<file path="config.mk">
export PLATFORM = ihp-sg13g2
export DESIGN_NAME = gate_truth_sequencer
export DESIGN_NICKNAME = d
export VERILOG_FILES = /design/src/rtl/gate_seq_pkg.sv /design/src/rtl/gate_seq_timer.sv /design/src/rtl/gate_truth_sequencer.sv
export SDC_FILE = /design/constraint.sdc
export NUM_CORES = 1
export LEC_CHECK = 0
export BUFFER_PORTS_ARGS = -buffer_cell sg13g2_buf_1
export CAP_MARGIN = 20
export CORE_AREA = 24 24 87 90
export CTS_CLUSTER_DIAMETER = 60
export DETAILED_ROUTE_END_ITERATION = 16
export DIE_AREA = 0 0 111 114
export PLACE_DENSITY = 0.65
export SLEW_MARGIN = 20
export SYNTH_ARGS = -nofsm -noshare
export SYNTH_HDL_FRONTEND = slang
export SYNTH_SLANG_ARGS = --single-unit
</file>
<file path="constraint.sdc">
create_clock -name clk -period 0.96 [get_ports clk]
set_input_delay 0.048 -clock clk [delete_from_list [all_inputs] [get_ports clk]]
set_output_delay 0.048 -clock clk [all_outputs]
set_load 0.02 [all_outputs]
</file>
<file path="src/rtl/gate_seq_pkg.sv">
// Shared FSM encodings, truth-table constants and a compare helper for the
// gate truth-table sequencer.
package gate_seq_pkg;

    typedef enum logic [1:0] {
        IDLE = 2'd0,
        RUN  = 2'd1,
        DONE = 2'd2
    } state_t;

    localparam logic [3:0] TT_OR   = 4'b1110;
    localparam logic [3:0] TT_AND  = 4'b1000;
    localparam logic [3:0] TT_XOR  = 4'b0110;
    localparam logic [3:0] TT_NAND = 4'b0111;
    localparam logic [3:0] TT_NOR  = 4'b0001;

    // One when the observed gate output disagrees with the table entry at idx.
    function automatic logic is_mismatch(input logic [3:0] tt,
                                         input logic [1:0] idx,
                                         input logic       obs);
        is_mismatch = (obs != tt[idx]);
    endfunction

endpackage

</file>
<file path="src/rtl/gate_seq_timer.sv">
// Loadable settle down-counter; expire flags the last enabled cycle of a
// settle window so the caller can reload before the count reaches zero.
module gate_seq_timer
    import gate_seq_pkg::*;
#(
    parameter int unsigned WIDTH = 1
) (
    input  logic             clk,
    input  logic             rst,
    input  logic             load,
    input  logic             en,
    input  logic [WIDTH-1:0] load_val,
    output logic             expire
);

    localparam logic [WIDTH-1:0] CNT_ONE  = WIDTH'(1);
    localparam logic [WIDTH-1:0] CNT_ZERO = WIDTH'(0);

    logic [WIDTH-1:0] cnt_r;

    // Settle count register: load wins over decrement, saturates at zero.
    always_ff @(posedge clk or posedge rst) begin
        if (rst) begin
            cnt_r <= CNT_ZERO;
        end else if (load) begin
            cnt_r <= load_val;
        end else if (en && (cnt_r != CNT_ZERO)) begin
            cnt_r <= cnt_r - CNT_ONE;
        end else begin
            cnt_r <= cnt_r;
        end
    end

    assign expire = en && (cnt_r == CNT_ONE);

endmodule

</file>
<file path="src/rtl/gate_truth_sequencer.sv">
// Walks a 2-input gate through 00,01,10,11, samples it after SETTLE_CYCLES and
// scores it against EXPECTED. Define GATE_SEQ_STOP_ON_FAIL_EN to end on first mismatch.
module gate_truth_sequencer
    import gate_seq_pkg::*;
#(
    parameter int unsigned SETTLE_CYCLES = 1,
    parameter logic [3:0]  EXPECTED      = TT_OR
) (
    input  logic       clk,
    input  logic       rst,
    input  logic       start,
    output logic       gate_in0,
    output logic       gate_in1,
    input  logic       gate_out,
    output logic       busy,
    output logic       done,
    output logic       pass,
    output logic [2:0] mismatch_count,
    output logic [3:0] result_vec
);

    localparam int unsigned    CW        = $clog2(SETTLE_CYCLES + 1);
    localparam logic [CW-1:0]  SETTLE_LD = CW'(SETTLE_CYCLES);

    state_t     state_r, state_s;
    logic [1:0] idx_r, idx_s;
    logic [1:0] gate_in_r, gate_in_s;
    logic       busy_r, busy_s;
    logic       done_r, done_s;
    logic       pass_r, pass_s;
    logic [2:0] mc_r, mc_s;
    logic [3:0] rv_r, rv_s;
    logic       miss_s;
    logic       stop_s;
    logic       timer_load_s;
    logic       timer_en_s;
    logic       expire_s;

    assign timer_en_s = (state_r == RUN);

    gate_seq_timer #(.WIDTH(CW)) u_timer (
        .clk      (clk),
        .rst      (rst),
        .load     (timer_load_s),
        .en       (timer_en_s),
        .load_val (SETTLE_LD),
        .expire   (expire_s)
    );

    // Next-state and next-output logic; every output is registered below.
    always_comb begin
        state_s      = state_r;
        idx_s        = idx_r;
        gate_in_s    = gate_in_r;
        busy_s       = busy_r;
        done_s       = 1'b0;
        pass_s       = pass_r;
        mc_s         = mc_r;
        rv_s         = rv_r;
        timer_load_s = 1'b0;
        miss_s       = is_mismatch(EXPECTED, idx_r, gate_out);
`ifdef GATE_SEQ_STOP_ON_FAIL_EN
        stop_s       = (idx_r == 2'd3) || miss_s;
`else
        stop_s       = (idx_r == 2'd3);
`endif
        case (state_r)
            IDLE: begin
                if (start) begin
                    idx_s        = 2'd0;
                    rv_s         = 4'd0;
                    mc_s         = 3'd0;
                    pass_s       = 1'b0;
                    gate_in_s    = 2'b00;
                    busy_s       = 1'b1;
                    timer_load_s = 1'b1;
                    state_s      = RUN;
                end else begin
                    state_s      = IDLE;
                end
            end
            RUN: begin
                if (expire_s) begin
                    rv_s[idx_r] = gate_out;
                    mc_s        = mc_r + {2'b00, miss_s};
                    if (stop_s) begin
                        state_s   = DONE;
                        busy_s    = 1'b0;
                        done_s    = 1'b1;
                        pass_s    = (mc_s == 3'd0);
                        gate_in_s = 2'b00;
                    end else begin
                        idx_s        = idx_r + 2'd1;
                        gate_in_s    = idx_r + 2'd1;
                        timer_load_s = 1'b1;
                    end
                end else begin
                    state_s = RUN;
                end
            end
            DONE: begin
                state_s = IDLE;
            end
            default: begin
                state_s   = IDLE;
                busy_s    = 1'b0;
                gate_in_s = 2'b00;
            end
        endcase
    end

    // State and output registers.
    always_ff @(posedge clk or posedge rst) begin
        if (rst) begin
            state_r   <= IDLE;
            idx_r     <= 2'd0;
            gate_in_r <= 2'b00;
            busy_r    <= 1'b0;
            done_r    <= 1'b0;
            pass_r    <= 1'b0;
            mc_r      <= 3'd0;
            rv_r      <= 4'd0;
        end else begin
            state_r   <= state_s;
            idx_r     <= idx_s;
            gate_in_r <= gate_in_s;
            busy_r    <= busy_s;
            done_r    <= done_s;
            pass_r    <= pass_s;
            mc_r      <= mc_s;
            rv_r      <= rv_s;
        end
    end

    assign gate_in0       = gate_in_r[0];
    assign gate_in1       = gate_in_r[1];
    assign busy           = busy_r;
    assign done           = done_r;
    assign pass           = pass_r;
    assign mismatch_count = mc_r;
    assign result_vec     = rv_r;

endmodule
</file>
======== Word level (Yosys, flattened, before mapping) ========
Cells that the tools add are included.
storage, ports and cells
  register bits after elaboration ......... 17
  memories ................................ 0
  word-level logic and storage cells ...... 74
  RAM bits ................................ 0
  bits in latches ......................... 0
  memory bits (read-only) ................. 0
cells by class
  shift-type cells ........................ 0
  multiplexer cells ....................... 39
  divide/modulo/power cells ............... 0
  bitwise logic cells ..................... 1
  equal/unequal tests ..................... 9
  multiply operators ...................... 0
  reduce and logical (&&, ||, !) cells .... 11
  $add $sub $neg .......................... 3
  order comparisons ....................... 2
operators by type and width
  cell                                                        count
  two-way mux 1 bit                                           17
  two-way mux 2 bit                                           7
  AND reduction 4 bit                                         3
  two-way mux 4 bit                                           2
  inequality test 2 bit, second input constant                4
  case mux 2 bit (2 select lines)                             2
  case mux 4 bit (2 select lines)                             1
  two-way mux 3 bit                                           2
  case mux 2 bit (3 select lines)                             1
  case mux 3 bit (2 select lines)                             1
  AND reduction 3 bit                                         2
  bitwise mux 4 bit                                           1
  equality test 2 bit, second input constant                  2
  case mux 1 bit (2 select lines)                             2
  nonzero test 2 bit                                          2
  adder 3 x 1 -> 3 bit                                        1
  zero test 3 bit                                             1
  less-than comparator 2 x 3 -> 1 bit, second input constant  1
  inequality test 3 bit, second input constant                1
  case mux 1 bit (3 select lines)                             1
  adder 2 x 1 -> 2 bit, second input constant                 1
  binary-select mux 1 bit (select 2 bit)                      1
  demux 1 bit (select 2 bit)                                  1
  equality test 2 x 1 -> 1 bit, second input constant         1
  6 further kinds                                             7

======== Depth between registers and ports, before layout ========
Gate-level depths: netlist of the first run.
  word-level depth ........................ 8
  depth in mapped cells ................... 5

======== Cells and area by module ========
From an unflattened synthesis of the first run, not the netlist that was laid out.
second synthesis, totals
  cells, all modules ...................... 96
  area total of the unflattened synthesis .. 1,565.8 sq um
modules (own cells, without submodules)
  module                sequential area each (sq um)  times used  area each (sq um)  cells each
  gate_truth_sequencer  783.8                         1           1,476.9            90
  gate_seq_timer        49.0                          1           88.9               6

======== Least setup slack after synthesis of the first run ========
Ideal clock, no wire load.
  path kind ............................... reg-to-reg
  start ................................... register idx_r[1]
  end ..................................... register mc_r[2], in the netlist mismatch_count[2]
  data arrival time ....................... 0.774 ns
  cell stages (with the launch flop) ...... 6
  path slack .............................. 0.064 ns
  period minus slack after synthesis ...... 0.896 ns
  setup time .............................. 0.122 ns
  cell sequence ........................... dfrbpq_1 -> buf_16 -> o21ai_1 -> and3_1 -> nand4_1 -> nand3_1
between the ends
  longest elaborated chain between the ends .. 6
ends and longest elaborated chain
  what                                     RTL line                     RTL
  start: declaration                       gate_truth_sequencer.sv:26   logic [1:0] idx_r, idx_s;
  start signal: assignment                 gate_truth_sequencer.sv:125  idx_r <= idx_s;
  binary-select mux 1 bit (select 2 bit)   gate_seq_pkg.sv:21           is_mismatch = (obs != tt[idx]);
  two-way mux 1 bit (implied by the code)  gate_seq_pkg.sv:21
  inequality test 1 bit                    gate_seq_pkg.sv:21
  adder 3 x 1 -> 3 bit                     gate_truth_sequencer.sv:85   mc_s = mc_r + {2'b00, miss_s};
  two-way mux 3 bit                        gate_truth_sequencer.sv:83   if (expire_s) begin
  case mux 3 bit (2 select lines)          gate_truth_sequencer.sv:67   case (state_r)
  end signal: assignment                   gate_truth_sequencer.sv:130  mc_r <= mc_s;
  end: declaration                         gate_truth_sequencer.sv:31   logic [2:0] mc_r, mc_s;
No other way between the ends. The select of a mux whose other input is x is not followed.
A chain may end at the register's enable or synchronous reset.

======== Worst setup path after layout of the first run ========
  start ................................... register idx_r[0]
  end ..................................... register mc_r[2], in the netlist mismatch_count[2]
The elaborated chain is that of the path after synthesis.

==> results of run 1 <==
## final cells by class
cell class | instances | area [um^2]
Clock buffer | 5 | 45.4
Clock inverter | 3 | 16.3
Multi-Input combinational cell | 76 | 722
Inverter | 7 | 38.1
Fill cell | 247 | 1930
Timing Repair Buffer | 29 | 216
Sequential cell | 17 | 836
## flip-flops by register name, indices dropped and copies added, names as in the netlist
name	flops
pass	1
u_timer.cnt_r	1
gate_in_r	2
mismatch_count	3
result_vec	4
busy	1
state_r	2
done	1
idx_r	2
## synthesized netlist by cell type
cell	instances
and2_1	5
a21o_1	5
dfrbpq_1	17
nand2_1	10
nand4_1	4
o21ai_1	9
a21oi_1	8
nand2b_1	4
buf_8	3
buf_16	1
or3_1	1
and3_1	1
nand3_1	6
buf_1	1
nor2_1	9
or3_2	1
inv_1	7
nor2b_1	3
nor3_1	2
a22oi_1	5
nor4_1	1
mux2_1	1
nand2_2	1
## worst max path at each step
stage	depth (start not counted)	end	from	slack [ps]
3_5_place_dp	5	gate_in_r[1]$_DFFE_PP0P_	idx_r[1]$_DFFE_PP0P_	40
4_1_cts	4	pass$_DFFE_PP0P_	idx_r[0]$_DFFE_PP0P_	20
5_1_grt	4	pass$_DFFE_PP0P_	state_r[0]$_DFFE_PP0P_	3
3_3_place_gp	5	gate_in_r[1]$_DFFE_PP0P_	idx_r[1]$_DFFE_PP0P_	60
2_1_floorplan	5	mismatch_count[2]$_DFFE_PP0P_	idx_r[1]$_DFFE_PP0P_	60
6_report	5	mismatch_count[2]$_DFFE_PP0P_	idx_r[0]$_DFFE_PP0P_	70
## cell families (layout without fill, tap and decap cells)
family,Yosys count,count (layout)
buf+inv,12,44
compound gates,27,27
flops,17,17
mux,1,1
simple gates,48,48
## routing by layer
layer	GRT usage	part of all wire	routed length, um
Metal2	0.0945	0.54	1680
Metal5	0	0	0
Metal3	0.0566	0.43	1320
Metal4	0	0.030	94
## placed cells by master (no fill, tap or decap), types with 5 or more instances in the layout
cell and instances:
nand2_1 10, a21oi_1 8, nand3_1 6, a22oi_1 5, o21ai_1 9, buf_2 8, buf_1 26, inv_1 10
and2_1 5, nor2_1 9, a21o_1 5, dfrbpq_1 15
## worst max-delay path: cells and delay by family (launching register included)
| kind | cells | cell delay (ps) |
|---|---|---|
| buf+inv | 1 | 120 |
| simple gates | 3 | 260 |
| compound gates | 1 | 180 |
| flops | 1 | 210 |
## power groups by stage
stage / Clock [mW] / Sequential [mW] / Combinational [mW]
after floorplan: 0 / 1.55 / 0.740
after global placement: 0 / 1.48 / 0.896
after detailed placement: 0 / 1.49 / 0.913
after CTS: 0.283 / 1.47 / 0.915
after global routing: 0.315 / 1.50 / 1.07
final: 0.278 / 1.48 / 0.954
## stage by stage
step                utilization  hold WS, ps
CTS                       0.483         64.5
detailed placement        0.467          265
global placement          0.467          260
finish                    0.493         67.0
global route              0.493         58.7
floorplan                     -          147
## what timing repair did
action / 4_1_cts / 5_1_grt
resized for setup: 0 / 6
endpoints found under the setup margin: 0 / 9
setup buffers: 0 / 3
==> impl_metrics.yaml, run 1 <==
synth:
  synth_top_area_frac: 0.487
  synth_mux_area_frac: 0.0106
  ys_seq_area_frac: 0.487
  synth_cell_types: 23
  synth_area_leader_cell: "dfrbpq_1"
  syn_nets: 109
  yosys.area_share.simple: 0.248
  syn_avg_cell_area_um2: 16.3
  netlist_instances: 105
  synth_comb_area_leader: "simple AND/OR/NAND/NOR gates"
  synth_seq_cells: 17
  synth_compound_area_frac: 0.159
  synth_xor_area_frac: 0
  synth_warnings: 1
  synth_area_leaders: "dfrbpq_1 (49%), o21ai_1 (4.8%), a21oi_1 (4.2%)"
  netlist_area_mm2: 0.00171
layout:
  num-nets-final: 140
  synthToLayoutAreaGrowth_pct: 9.66
  finalInstanceArea_mm2: 0.00187
  layoutNonFillerInstCount: 137
  diodes: 0
  drive_gt1_frac: 0.102
critical_path:
  cp_common_cell: "nand3_1"
  crit_path_top_delay_cell: "dfrbpq_2"
  rr_startpoint: "idx_r[0]$_DFFE_PP0P_"
  critical_path_class: "reg -> reg"
  path_cells: "o21ai_1, buf_1, nand4_1, nand3_1, nand3_1"
  end_kind: "flop"
  worstReg2RegEnd: "mismatch_count[2]$_DFFE_PP0P_"
  cp.required_ps: 1030
  r2r_cells: 5
  crit_fanout: 5
  critPathArrivalTime_ps: 960
  critPathLaunchType: "flop"
  reg2reg_slack_ps: 70
  cp_slowest_stage_delay_ps: 210
timing:
  drv_slew: 0
  post-route-period-util: 0.928
  timing.final.ws_setup_ps: 69.0
  finalSetupTns_ps: 0
  skew_ps: 9.44
  tightest_slew_ps: 232
  drv_fanout: 0
  finalSetupViolCount: 0
  grt_setup_unrepaired: "no"
  period_minus_slack_ps: 891
  clock.fmax_ghz: 1.12
  slew_headroom: 0.908
  hold_violations: 0
grt:
  grt_pass1_wl_um: 4980
  overflow: 0
  grt_pass1_vias: 817
  track_usage: 0.0365
  antenna_found_initial: 0
  grt_max_degree: 9
pwr:
  seq_power_share: 0.545
  leakagePower_nw: 124
  power_mw: 2.71
  pwr-share-comb: 0.352
  clkPwrFrac: 0.103
  p_sw_frac: 0.316
  power_switching_uw: 855
  p_int_mw: 1.85
  irDropWorstVdd_uv: 9710
  power_density_mw_per_mm2: 1440
die:
  taps: 0
  rows: 16
  die_w_um: 111
  die_h_um: 114
  coreArea_mm2: 0.00380
  io-pin-count: 16
  initial_core_util: 0.449
  dieArea_mm2: 0.0127
placement:
  place_inst: 126
  placed_cell_area_mm2: 0.00178
  gp_congestion: 0.477
  pre_cts_ws_ps: 35.9
  hpwl_um: 2350
  portBuffers: 15
drt:
  vias: 818
  wl_um: 3090
  antenna_left: 0
  first_pass_iters: 4
  wl_per_cell_um: 22.6
  vias_per_cell: 5.97
  drc: 0
  drtIter0Drc: 50
outcome:
  status: "completed"
cts:
  cts.sinks: 17
  ctsHoldBuffers: 0
  htree_levels: 2
  root_buffer: "buf_2"
  clk_pin_slew_ps: 60
  clock_path_buffers: 2
  clk_latency_ps: 190
  cts_buffers: 5
  cts_tree: "done"
job:
  cap_violations: 0
worst_hold_path:
  min_path_type: "in -> async"
(Power assumes the default switching activity.)
==> run 2: changes to the inputs <==
--- a/config.mk
+++ b/config.mk
@@ -7,10 +7,10 @@
 export LEC_CHECK = 0
 export BUFFER_PORTS_ARGS = -buffer_cell sg13g2_buf_1
 export CAP_MARGIN = 20
-export CORE_AREA = 24 24 87 90
+export CORE_AREA = 18 18 81 84
 export CTS_CLUSTER_DIAMETER = 60
 export DETAILED_ROUTE_END_ITERATION = 16
-export DIE_AREA = 0 0 111 114
+export DIE_AREA = 0 0 99 102
 export PLACE_DENSITY = 0.65
 export SLEW_MARGIN = 20
 export SYNTH_ARGS = -nofsm -noshare
==> run 2 against run 1 <==
Compared with the run above:
- power fell by 0.93%
- via count rose by 4.8%
- final cell count increased by 1.5%
- sequential share of layout area shrank 0.48 points
- non-clock buffer count grew 2
- critical endpoint unchanged
- largest power group unchanged
- highest routed layer unchanged
==> impl_metrics.yaml, run 2 (same netlist as run 1, synthesis figures left out) <==
timing:
  finalSetupViolCount: 0
  period_minus_slack_ps: 898
  drv_slew: 0
  drv_fanout: 0
  finalSetupTns_ps: 0
  tightest_slew_ps: 172
  fin_hold_ws_ps: 93.5
  clock.fmax_ghz: 1.11
  timing.final.ws_setup_ps: 62.0
  post-route-period-util: 0.935
  hold_violations: 0
  slew_headroom: 0.931
  skew_ps: 11.3
  grt_setup_unrepaired: "no"
drt:
  antenna_left: 0
  vias_per_cell: 6.17
  first_pass_iters: 4
  wl_per_cell_um: 21.2
  drc: 0
  wl_um: 2950
  drtIter0Drc: 36
  vias: 857
layout:
  layoutNonFillerInstCount: 139
  drive_gt1_frac: 0.0863
  diodes: 0
  layout_commonest_cell: "buf_1"
  num-nets-final: 142
  layout_common_cells: "buf_1 (28), dfrbpq_1 (16), nand2_1 (10), inv_1 (10)"
  synthToLayoutAreaGrowth_pct: 10.6
  largest_register_ffs: 4
critical_path:
  end_kind: "flop"
  critPathArrivalTime_ps: 980
  critical_path_class: "reg -> reg"
  critPathLaunchType: "flop"
  cp.required_ps: 1040
  crit_fanout: 6
placement:
  portBuffers: 15
  hpwl_um: 2230
  place_inst: 127
  gp_congestion: 0.478
  pre_cts_ws_ps: 38.3
grt:
  antenna_found_initial: 0
  track_usage: 0.0466
  grt_pass1_vias: 868
  grt_pass1_wl_um: 5000
  grt_max_degree: 9
  overflow: 0
die:
  initial_core_util: 0.426
  rows: 17
  io-pin-count: 16
  die_w_um: 99
  taps: 0
  coreArea_mm2: 0.00401
  dieArea_mm2: 0.0101
  die_h_um: 102
cts:
  root_buffer: "buf_2"
  htree_levels: 2
  clk_latency_ps: 200
  clk_pin_slew_ps: 60
  cts.sinks: 17
  clock_path_buffers: 2
  ctsHoldBuffers: 0
  cts_tree: "done"
  cts_buffers: 5
pwr:
  leakagePower_nw: 137
  irDropWorstVdd_uv: 7500
  power_density_mw_per_mm2: 1420
job:
  cap_violations: 0
worst_hold_path:
  min_path_type: "in -> reg"
outcome:
  status: "completed"
[run 2: cell types whose count changed in the layout (fill, tap and decap cells not counted)]
cell      change
buf_1         +2
nor2b_1       +2
nor2b_2       -2
dfrbpq_1      +1
dfrbpq_2      -1
nor4_1        -1
nor4_2        +1
[run 2: layer usage]
layer   up-vias  part of all wire  wire [um]  track usage
Metal5        -                 0          0            0
Metal4        0             0.047        138            0
Metal3       26              0.44       1310       0.0710
Metal2      389              0.51       1500        0.120
Metal1      442                 -          -            -
[run 2: stage by stage]
| step | power (mW) | cell area, um^2 | utilization |
|---|---|---|---|
| finish | 2.68 | 1890 | 0.471 |
| global placement | 2.37 | 1780 | 0.445 |
| detailed placement | 2.38 | 1780 | 0.445 |
| global route | 2.87 | 1890 | 0.471 |
| floorplan | 2.29 | 1710 | - |
| CTS | 2.68 | 1860 | 0.464 |
[run 2: what timing repair did]
| item | in CTS | in global routing |
|---|---|---|
| gates resized for setup | 0 | 3 |
| endpoints found under the setup margin | 1 | 4 |
| pin swaps | 1 | 1 |
| setup buffers | 2 | 2 |
[run 2: final timing paths]
| kind | cells after the start | slack (ps) | end | start |
|---|---|---|---|---|
| max | 6 | 60 | mismatch_count[2]$_DFFE_PP0P_ | idx_r[1]$_DFFE_PP0P_ |
| max reg2reg | 6 | 60 | mismatch_count[2]$_DFFE_PP0P_ | idx_r[1]$_DFFE_PP0P_ |
| max in group asynchronous | 3 | 590 | u_timer.cnt_r$_DFFE_PP0P_ | rst |
| min in group asynchronous | 2 | 120 | idx_r[0]$_DFFE_PP0P_ | rst |
| min reg2reg | 1 | 270 | state_r[0]$_DFFE_PP0P_ | state_r[1]$_DFFE_PP0P_ |
| min | 3 | 90 | result_vec[1]$_DFFE_PP0P_ | gate_out |
[run 2: power by group]
part	internal [mW]	switching [mW]
Clock	0.113	0.170
Combinational	0.384	0.538
Sequential	1.33	0.149
[run 2: worst max-delay path: stages, from the launching register on]
cell      delay (ps)
dfrbpq_1         220
o21ai_1          100
buf_2            110
buf_1             70
nand4_1          130
nand3_1           80
nand3_1           70
[run 2: final cells by class]
class,instances,area [um^2]
clock buffer,5,45.4
fill,257,2120
multi-input combinational,76,726
sequential,17,835
clock inverter,3,16.3
timing repair buffer,31,230
inverter,7,38.1
==> run 3: changes to the inputs <==
--- a/config.mk
+++ b/config.mk
@@ -5,13 +5,13 @@
 export SDC_FILE = /design/constraint.sdc
 export NUM_CORES = 1
 export LEC_CHECK = 0
+export ABC_AREA = 1
 export BUFFER_PORTS_ARGS = -buffer_cell sg13g2_buf_1
 export CAP_MARGIN = 20
 export CORE_AREA = 18 18 81 84
 export CTS_CLUSTER_DIAMETER = 60
 export DETAILED_ROUTE_END_ITERATION = 16
 export DIE_AREA = 0 0 99 102
-export PLACE_DENSITY = 0.65
 export SLEW_MARGIN = 20
 export SYNTH_ARGS = -nofsm -noshare
 export SYNTH_HDL_FRONTEND = slang
==> run 3 against run 2 <==
Compared with the run above:
- sequential power shrank 37%
- routed wire length shrank 14%
- synthesized cell count shrank 7.6%
- clock skew shrank 3.1 ps
- sequential share of layout area grew 2.7 points
- hold slack gained 71 ps
- clock power is essentially flat
- critical path type unchanged
- largest cell class unchanged
- largest power group unchanged
==> impl_metrics.yaml, run 3 <==
outcome:
  status: "completed"
synth:
  synth_top_area_frac: 0.554
  netlist_instances: 97
  synth_seq_cells: 17
  ys_seq_area_frac: 0.554
  ys_top_cells_by_count: "nand2_1 (20), dfrbpq_1 (17), inv_1 (16)"
  synth_area_leader_cell: "dfrbpq_1"
  netlist_area_mm2: 0.00150
  syn_nets: 101
  synth_warnings: 1
  synth_area_leaders: "dfrbpq_1 (55%), nand2_1 (9.7%), o21ai_1 (8.5%)"
  synth_most_common_cell: "nand2_1"
  synthFlopType: "dfrbpq_1"
  synth_cell_types: 17
  syn_avg_cell_area_um2: 15.5
cts:
  htree_levels: 2
  cts_tree: "done"
  root_buffer: "buf_2"
  ctsHoldBuffers: 0
  clk_pin_slew_ps: 60
  cts.sinks: 17
  clock_path_buffers: 2
  clk_latency_ps: 200
  cts_buffers: 5
drt:
  drtIter0Drc: 41
  antenna_left: 0
  vias: 712
  first_pass_iters: 4
  wl_um: 2550
  vias_per_cell: 5.44
  drc: 0
  wl_per_cell_um: 19.5
pwr:
  power_mw: 1.25
  leakagePower_nw: 142
  irDropWorstVdd_uv: 4060
  power_density_mw_per_mm2: 695
grt:
  grt_pass1_vias: 744
  antenna_found_initial: 0
  grt_pass1_wl_um: 4270
  grt_max_degree: 8
  overflow: 0
  track_usage: 0.0395
placement:
  gp_congestion: 0.474
  portBuffers: 15
  place_inst: 119
  hpwl_um: 2030
die:
  io-pin-count: 16
  coreArea_mm2: 0.00401
  die_w_um: 99
  rows: 17
  taps: 0
  die_h_um: 102
  dieArea_mm2: 0.0101
  initial_core_util: 0.375
layout:
  synthToLayoutAreaGrowth_pct: 19.2
  drive_gt1_frac: 0.198
  num-nets-final: 134
  layout_commonest_cell: "buf_1"
  largest_register_ffs: 4
  layout_common_cells: "buf_1 (24), inv_1 (17), nand2_1 (15)"
  layoutNonFillerInstCount: 131
  diodes: 0
critical_path:
  rr_startpoint: "idx_r[0]$_DFFE_PP0P_"
  worstReg2RegEnd: "pass$_DFFE_PP0P_"
  r2r_cells: 6
  critPathArrivalTime_ps: 990
  cp.required_ps: 1040
  end_kind: "flop"
  reg2reg_slack_ps: 40
  critical_path_class: "reg -> reg"
  crit_fanout: 5
  critPathLaunchType: "flop"
timing:
  post-route-period-util: 0.955
  finalSetupViolCount: 0
  clock.fmax_ghz: 1.09
  tightest_slew_ps: 165
  slew_headroom: 0.934
  skew_ps: 8.18
  drv_fanout: 0
  hold_violations: 0
  drv_slew: 0
  period_minus_slack_ps: 917
worst_hold_path:
  min_path_cells: 4
  hp-start: "start"
  whs_endpoint: "busy$_DFFE_PP0P_"
  min_path_type: "in -> reg"
job:
  cap_violations: 0
## run 3: changes by cell type in the layout (fill, tap and decap cells not counted), sizes merged, moves of 3 or more
cell    change
nor2b       -3
a21oi       -6
buf         -5
inv        +10
nand2      +13
o21ai       +5
a22oi       -5
and2        -4
nand2b      -3
a21o        -3
## run 3: worst max path at each step
| stage | slack (ps) | end | from |
|---|---|---|---|
| global route | -20 | pass$_DFFE_PP0P_ | idx_r[0]$_DFFE_PP0P_ |
| detailed placement | 30 | pass$_DFFE_PP0P_ | idx_r[0]$_DFFE_PP0P_ |
| global placement | 30 | pass$_DFFE_PP0P_ | idx_r[0]$_DFFE_PP0P_ |
| floorplan | 140 | pass$_DFFE_PP0P_ | idx_r[0]$_DFFE_PP0P_ |
| finish | 40 | pass$_DFFE_PP0P_ | idx_r[0]$_DFFE_PP0P_ |
| CTS | 20 | pass$_DFFE_PP0P_ | idx_r[1]$_DFFE_PP0P_ |
## run 3: what timing repair did
item / 4_1_cts / 5_1_grt
endpoints found under the setup margin: 1 / 6
gates cloned: 0 / 0
pin swaps: 0 / 6
setup buffers: 0 / 4
resized for setup: 1 / 11
## run 3: final cells by class
type,count,area [um^2]
inverters,17,109
flip-flops and latches,17,838
fillers,267,2220
repair buffers,26,192
clock inverters,3,16.3
multi-input cells,63,590
clock buffers,5,45.4
## run 3: worst max-delay path: stages (launching register included)
cell,delay (ps)
dfrbpq_2,230
nor2_2,110
xnor2_1,130
nand4_1,170
nand2_2,60
nand2_2,50
nand2_1,30
## run 3: kinds of logic after synthesis
logic type	Yosys count	synth area share
AO/OA/AOI/OAI	18	0.117
buffers and inverters	17	0.0652
XOR/XNOR	2	0.0193
AND/OR/NAND/NOR	43	0.244
flip-flops	17	0.554
## run 3: layer usage
| layer | GRT usage | share of wire | wire, um |
|---|---|---|---|
| Metal4 | 0 | 0.014 | 36 |
| Metal3 | 0.0628 | 0.47 | 1190 |
| Metal5 | 0 | 0 | 0 |
| Metal2 | 0.0987 | 0.52 | 1320 |
## run 3: report_power, final
group / internal [mW] / switching [mW]
registers: 0.930 / 0.00196
clock network: 0.113 / 0.168
logic: 0.0105 / 0.0222
total: 1.05 / 0.192
## run 3: through the flow
stage                     setup TNS (ps)  cell area, um^2  hold WS, ps  setup slack [ps]  utilization
after floorplan                        0             1500          240               137            -
after global placement                 0             1670          282              33.0        0.415
after detailed placement               0             1670          283              25.9        0.415
after CTS                              0             1730          157              18.9        0.431
after global routing               -18.5             1790          147             -17.8        0.447
final                                  0             1790          164              43.0        0.447
